==> config.mk <==
export PLATFORM = asap7
export DESIGN_NAME = updown_counter
export DESIGN_NICKNAME = d
export VERILOG_FILES = /design/src/rtl/updown_counter.sv
export SDC_FILE = /design/constraint.sdc
export NUM_CORES = 1
export LEC_CHECK = 0
export ABC_AREA = 1
export BUFFER_PORTS_ARGS = -buffer_cell BUFx2_ASAP7_75t_R
export CAP_MARGIN = 0
export CORE_AREA = 3 3 7.1 7.3
export CORNER = TC
export DETAILED_ROUTE_END_ITERATION = 16
export DIE_AREA = 0 0 10.1 10.3
export GPL_TIMING_DRIVEN = 0
export PLACE_DENSITY = 0.36
export SYNTH_ARGS = -nofsm -noshare
export SYNTH_HDL_FRONTEND = slang
export SYNTH_SLANG_ARGS = --single-unit
==> constraint.sdc <==
# times in ps, capacitances in fF
create_clock -name clk -period 150 [get_ports clk]
set_clock_uncertainty 5 [all_clocks]
set_input_delay 45 -clock clk [delete_from_list [all_inputs] [get_ports clk]]
set_output_delay 45 -clock clk [all_outputs]
set_load 2 [all_outputs]
==> src/rtl/updown_counter.sv <==
// Modulo-2^WIDTH up/down counter with asynchronous active-high clear.
// Steps on every rising clock edge and wraps naturally at both ends.
module updown_counter #(
  parameter int WIDTH = 3
) (
  input  logic             clk,
  input  logic             clear,
  input  logic             dir_up,
  output logic [WIDTH-1:0] count
);

  logic [WIDTH-1:0] count_q;
  logic [WIDTH-1:0] count_d;

  // Unsigned WIDTH-bit arithmetic gives the 7->0 and 0->7 wraps for free.
  always_comb begin
    count_d = count_q;
    if (dir_up) begin
      count_d = count_q + WIDTH'(1);
    end else begin
      count_d = count_q - WIDTH'(1);
    end
  end

  // NOTE: sequential state uses non-blocking assignments so every flop samples
  // pre-edge values; clear sits in the sensitivity list to act without a clock.
  always_ff @(posedge clk or posedge clear) begin
    if (clear) begin
      count_q <= '0;
    end else begin
      count_q <= count_d;
    end
  end

  assign count = count_q;

endmodule

== Word-level counts from Yosys, hierarchy flattened ==
Cells that the tools add are included.
Storage, ports and cells
  input bits: 3
  output and inout bits: 3
  word-level logic and storage cells: 4
  flip-flop bits (word level): 3
Cells by class
  add/subtract/negate cells: 2
  muxes and demuxes: 1
Operators with widths (count)
  $add A3 B1 Y3 const B: 1
  $mux W3: 1
  $sub A3 B1 Y3 const B: 1

== Logic depth before layout (Yosys ltp) ==
Gate-level depths: netlist of the first run.
  word-level depth: 2
  gate-level depth with buffers: 4
  gate-level depth less buffers: 4

== Least setup slack after synthesis of the first run ==
Ideal clock, no wire load.
  path type: reg2reg
  start: reg count_q[0] (netlist: count[0])
  end: reg count_q[2] (netlist: count[2])
  slack: -19.7 ps
  data arrival time: 143.6 ps
  library setup time: 21.0 ps
  data required time: 124.0 ps
  stages on the path, launching flop included: 5
  clock period less this slack: 169.7 ps
  buffers on the path: 0
  path through: DFFASRHQNx1 > INVx4 > AOI21x1 > OAI21x1 > NAND2x2
Between the ends
  longest elaborated chain between the ends: 2
  elaborated cells between the ends (all ways): 3
  those cells by class: add/sub: 2; mux: 1
Ends and longest elaborated chain
  start: declaration: line 12  | logic [WIDTH-1:0] count_q;
  start signal: assignment: line 31  | count_q <= count_d;
  $sub A3 B1 Y3 / $add A3 B1 Y3 (equally long branches): line 21, 19
  $mux W3 (*): line 18  | if (dir_up) begin
  net count_d[2]: line 13  | logic [WIDTH-1:0] count_d;
The timed path passes the listed nets; every way through them passes the cells marked *.

== Worst setup path after layout of the first run ==
  start: reg count_q[0] (netlist: count[0])
  end: out count[0]
RTL lines
  end: declaration: line 9  | output logic [WIDTH-1:0] count
No word-level cell between the ends.

==> run metrics, run 1 <==
Pre-antenna DRT Iters=2; number of buffers created by CTS=3; area grow syn2layout=86.66%; first-pass GRT wire length=83 µm; top_reg_cell synth=DFFASRHQNx1; failing checks=setup timing; total power=185.2 µW; post-route ant nets=0; Final WS setup=-35.31 ps; leakage power total=3.816 nW; Slew @ Worst Pin=42.90 ps; clk slew on worst S/H paths=9 ps; GP Congestion=0.4322; worst-skew pair later-pin latency=34 ps; hold buffers post-CTS=0; Post-synth top cells=3 x DFFASRHQNx1, 3 x OAI21x1, 2 x AOI21x1, 2 x INVx1, 2 x XOR2x1; worst reg2reg startpoint=count[0]; Hold Crit Class=in2async; Max Transition Viols Final=0; vias in the first global route=191; clk root buf=BUFx2; # rows=15; Final setup viols=5; Final Cell Area=5.088 µm²; Die X=10.10 µm; Synth async-reset ratio=100.0%; TritonCTS sink count=3; GRT overflow=0; synth warn=1; crit path DAT=135 ps; Longest Clk Path Bufs=2; max_cap viols=0; normalized max-slew margin=86.59%; dpl hpwl=46.20 µm; fin crit period=185.3 ps; Yosys top cell by area=DFFASRHQNx1; worst path required time=100 ps; period utilisation layout=123.5%; worst r2r path cells=3; hold_ws=6.376 ps; PD cells=36400 nW/µm²; FILL cells=94; largest net degree at the start of global routing=5; final hold vios=0; Register-to-Register Setup Slack=-23 ps; core area=16.40 µm²; vias post-DR=206; Seq/Total Area, Yosys=41.71%; Fmax achieved=5396 MHz; Total Wirelength=52 µm; status=finished with violations; Seq cells post-synth=3; Yosys top cell area share=41.71%; DR DRC count=0; CP max FO=2; Register Area=1.137 µm²; worst IR drop on VDD=0.004804 V; I/O pin count=6; final antenna diode count=0; area post-placement=4.053 µm²; via/cell ratio=3.169; die area=104.0 µm²; unrepaired setup endpoints after global routing=yes; share of cells above drive strength 1=54.29%; FF-to-FF End=count[1]; Post-Synthesis Cells=18; CTS tree=built; DRT iter0 DRCs=6; max FFs per register=3; CTS H-tree depth=1; GRT Util Overall=0.7245%; initial core utilization=16.62%; fin nets=39; Syn Std Cell Area=2.726 µm²; height of the chip=10.30 µm; critical path type=reg2out; Multi-input gate area=1.239 µm²; dominant cells by area after synthesis=DFFASRHQNx1 42%, OAI21x1 13%, XOR2x1 13%; Avg Cell Area, Syn=0.1514 µm²; Worst Setup End Kind=output pin; Port Buffers=5; average wire per standard cell=0.8000 µm; synth unique cells=11; CP Launch Type=flop
==> per-layer routing <==
layer	routed length [µm]	up-vias	track usage, %
M4	9	4	1.061
M5	4	0	0.5699
M7	0	-	0
M6	0	0	0
M3	19	8	0.8511
M1	-	81	-
M2	18	113	1.274
==> report_power, final <==
part | internal, mW | switching [mW] | total [mW] | leakage, nW
clock | 0.0265 | 0.0118 | 0.0383 | 0.273
combinational | 0.0559 | 0.0479 | 0.104 | 2.97
sequential | 0.0358 | 0.00735 | 0.0431 | 0.574
==> timing repair <==
item                                   4_1_cts  5_1_grt
setup buffers                                6        1
gates cloned                                 0        0
resized for setup                            8        0
setup endpoints to repair                    5        5
endpoints found under the hold margin        0        0
pin swaps                                    3        3
==> metrics by stage <==
| step | std cells | setup slack [ps] | setup TNS, ps | utilization, % |
|---|---|---|---|---|
| final | 65 | -35.31 | -142.8 | 31.02 |
| after global routing | 65 | -39.90 | -163.8 | 31.02 |
| after CTS | 65 | -36.07 | -145.1 | 31.02 |
| after detailed placement | 55 | -28.66 | -104.7 | 24.71 |
| after global placement | 55 | -27.58 | -100.3 | 24.71 |
| after floorplan | 20 | -18.84 | -39.23 | - |
==> worst max path at each step <==
stage             start       end  slack [ps]  cells past startpoint
3_3_place_gp   count[0]  count[0]         -28                      2
2_1_floorplan  count[0]  count[2]         -19                      4
4_1_cts        count[0]  count[0]         -36                      2
6_report       count[0]  count[0]         -35                      2
5_1_grt        count[0]  count[0]         -40                      2
3_5_place_dp   count[0]  count[0]         -29                      2
==> cells by family after synthesis <==
family | after synthesis | share of synthesized area, %
other | 1 | 1.604
buffers and inverters | 5 | 11.23
AND/OR/NAND/NOR | 2 | 11.23
flip-flops | 3 | 41.71
XOR/XNOR | 2 | 12.83
AO/OA/AOI/OAI | 5 | 21.39
==> placed cells by master, fill, tap and decap left out <==
master / Yosys / routed
AOI21x1: 2 / 2
BUFx2: 0 / 6
BUFx3: 0 / 6
BUFx6f: 0 / 3
DFFASRHQNx1: 3 / 3
INVx1: 2 / 2
INVx2: 1 / 1
INVx3: 1 / 1
INVx4: 1 / 1
NAND2x2: 1 / 1
NAND3x1: 1 / 1
OAI21x1: 3 / 3
TIEHIx1: 1 / 3
XOR2x1: 2 / 2
==> cell type report <==
cell class              instances  share of cell area (%)
clock buffers                   4                   5.731
inverters                       5                   6.017
multi-input cells               9                   24.36
flip-flops and latches          3                   22.35
well taps                      30                   17.19
tie cells                       3                   2.579
repair buffers                 11                   21.78
==> worst max-delay path, cell delays in order (launching register included) <==
cell	delay, ps
DFFASRHQNx1	70
INVx4	13
BUFx6f	17
Power figures use the tool's default switching activity.
==> run 2, diff against run 1 <==
ABC_AREA = unset   (was 1)
CORE_AREA = 1.2 1.2 5.3 5.5   (was 3 3 7.1 7.3)
DIE_AREA = 0 0 6.5 6.7   (was 0 0 10.1 10.3)
PLACE_DENSITY = 0.35   (was 0.36)
==> run 2 against run 1 <==
The run still ends with setup timing unresolved; register-to-register slack got worse by 14 ps; first-iteration DRC count shrank 100%; largest cell class is now flip-flops and latches; worst hold slack hardly changed; maximum frequency fell by 1.0%; non-clock buffer count unchanged; via count is 0.97% higher; sequential power increased by 5.1%.
==> run metrics, run 2 <==
cell with the most instances after synthesis=DFFASRHQNx1; critical path type=reg2out; Yosys top cell area share=44.83%; worst path required time=100 ps; Post-Layout Cell Count=64; Post-synth top cells=3 x DFFASRHQNx1, 2 x INVx1, 2 x INVx2, 2 x OR4x1, 2 x XNOR2x2; Max Transition Viols Final=0; Total Wirelength=54 µm; dpl cells=54; DR DRC count=0; worst-skew pair later-pin latency=34 ps; crit path DAT=137 ps; post-route ant nets=0; GRT overflow=0; die area=43.55 µm²; Seq cells post-synth=3; max_cap viols=0; synth warn=1; fin crit period=187.2 ps; most frequent cells in the layout=8 x BUFx3, 6 x BUFx2, 3 x DFFASRHQNx1, 3 x TIEHIx1; Synth async-reset ratio=100.0%; vias post-DR=208; combinational share of power=51.8%; TritonCTS sink count=3; Post-Synthesis Cells=17; worst IR drop on VDD=0.004438 V; clk root buf=BUFx2; Reg power frac=26.0%; leakage power total=3.474 nW; Fmax achieved=5341 MHz; hold buffers post-CTS=0; total power=174.3 µW; failing checks=setup timing; CTS H-tree depth=1; Final setup viols=5; GRT Util Overall=1.812%; CTS tree=built; largest net degree at the start of global routing=5; Seq/Total Area, Yosys=44.83%; Switching Share=31.34%; Hold Crit Class=in2async; Yosys top cell by area=DFFASRHQNx1; Final Cell Area=4.782 µm²; clk slew on worst S/H paths=10 ps; hold_ws=6.399 ps; area post-placement=3.864 µm²; setup slack at placement=-31.60 ps; normalized max-slew margin=84.97%; final hold vios=0; final antenna diode count=0; Die X=6.500 µm; unrepaired setup endpoints after global routing=yes; utilization after layout=29.16%; Syn Std Cell Area=2.537 µm²; Final WS setup=-37.22 ps; Port Buffers=5; # rows=15; GP Congestion=0.4452; max FFs per register=3; Longest Clk Path Bufs=2; Slew @ Worst Pin=48.11 ps; average wire per standard cell=0.8438 µm; top_reg_cell synth=DFFASRHQNx1; area grow syn2layout=88.50%; CP Launch Type=flop; core area=16.40 µm²; I/O pin count=6; height of the chip=6.700 µm; fin nets=38; Internal Power=119.7 µW; commonest non-fill, non-tap cell in the layout=BUFx3; number of buffers created by CTS=3; setup tns final=-173.6 ps; dpl hpwl=38.80 µm; Clk pwr share=22.2%; period utilisation layout=124.8%; status=finished with violations; share of cells above drive strength 1=64.71%; Worst Setup End Kind=output pin; dominant cells by area after synthesis=DFFASRHQNx1 45%, XNOR2x2 13%, AO211x2 9.2%; vias in the first global route=229; via/cell ratio=3.250; first-pass GRT wire length=87 µm; PD cells=36450 nW/µm²; DRT iter0 DRCs=0; Avg Cell Area, Syn=0.1492 µm²; synth unique cells=11; Sw Pwr=54.63 µW; initial core utilization=15.47%; CP max FO=2; Pre-antenna DRT Iters=1
## run 2: power groups by stage
stage | sequential (mW) | combinational [mW] | clock [mW]
2_1_floorplan | 0.0496 | 0.0404 | 0
3_3_place_gp | 0.0510 | 0.0532 | 0
3_5_place_dp | 0.0511 | 0.0537 | 0
4_1_cts | 0.0456 | 0.0849 | 0.0392
5_1_grt | 0.0460 | 0.0935 | 0.0422
6_report | 0.0453 | 0.0904 | 0.0386
## run 2: worst paths after layout
kind	from	end	slack (ps)	depth (start not counted)
max	count[1]	count[1]	-37	2
min	clear	count[0]	6	2
max reg2reg	count[1]	count[2]	-37	4
min reg2reg	count[0]	count[0]	73	1
max in group asynchronous	clear	count[1]	119	2
min in group clk	dir_up	count[2]	53	3
## run 2: kinds of logic after synthesis
family	count (synthesis)	synth area share [%]
buffers and inverters	5	12.07
other	1	1.724
and+or+nand+nor	4	16.09
xor gates and xnor gates	2	12.64
AOI/OAI and AO/OA	2	12.64
DFF	3	44.83
## run 2: worst max-delay path: stages, from the launching register on
cell and delay [ps]:
DFFASRHQNx1 73, INVx5 13, BUFx6f 17
## run 2: final cells by class
cell class | instances | area, µm²
clock buffers | 4 | 0.2916
well taps | 30 | 0.8748
tie cells | 3 | 0.1312
multi-input cells | 8 | 1.050
flip-flops and latches | 3 | 1.137
inverters | 5 | 0.3062
fillers | 96 | 11.62
repair buffers | 11 | 0.9914
## run 2: metal layers
| metal | track usage, % | routed length, µm | vias up |
|---|---|---|---|
| M7 | 0 | 0 | - |
| M5 | 1.749 | 3 | 0 |
| M3 | 4.649 | 35 | 8 |
| M1 | - | - | 84 |
| M4 | 0.8729 | 1 | 8 |
| M6 | 0 | 0 | 0 |
| M2 | 1.628 | 14 | 108 |
## run 2: what timing repair did
action | CTS | global route
setup buffers | 5 | 1
gates resized for setup | 5 | 0
endpoints found under the setup margin | 5 | 5
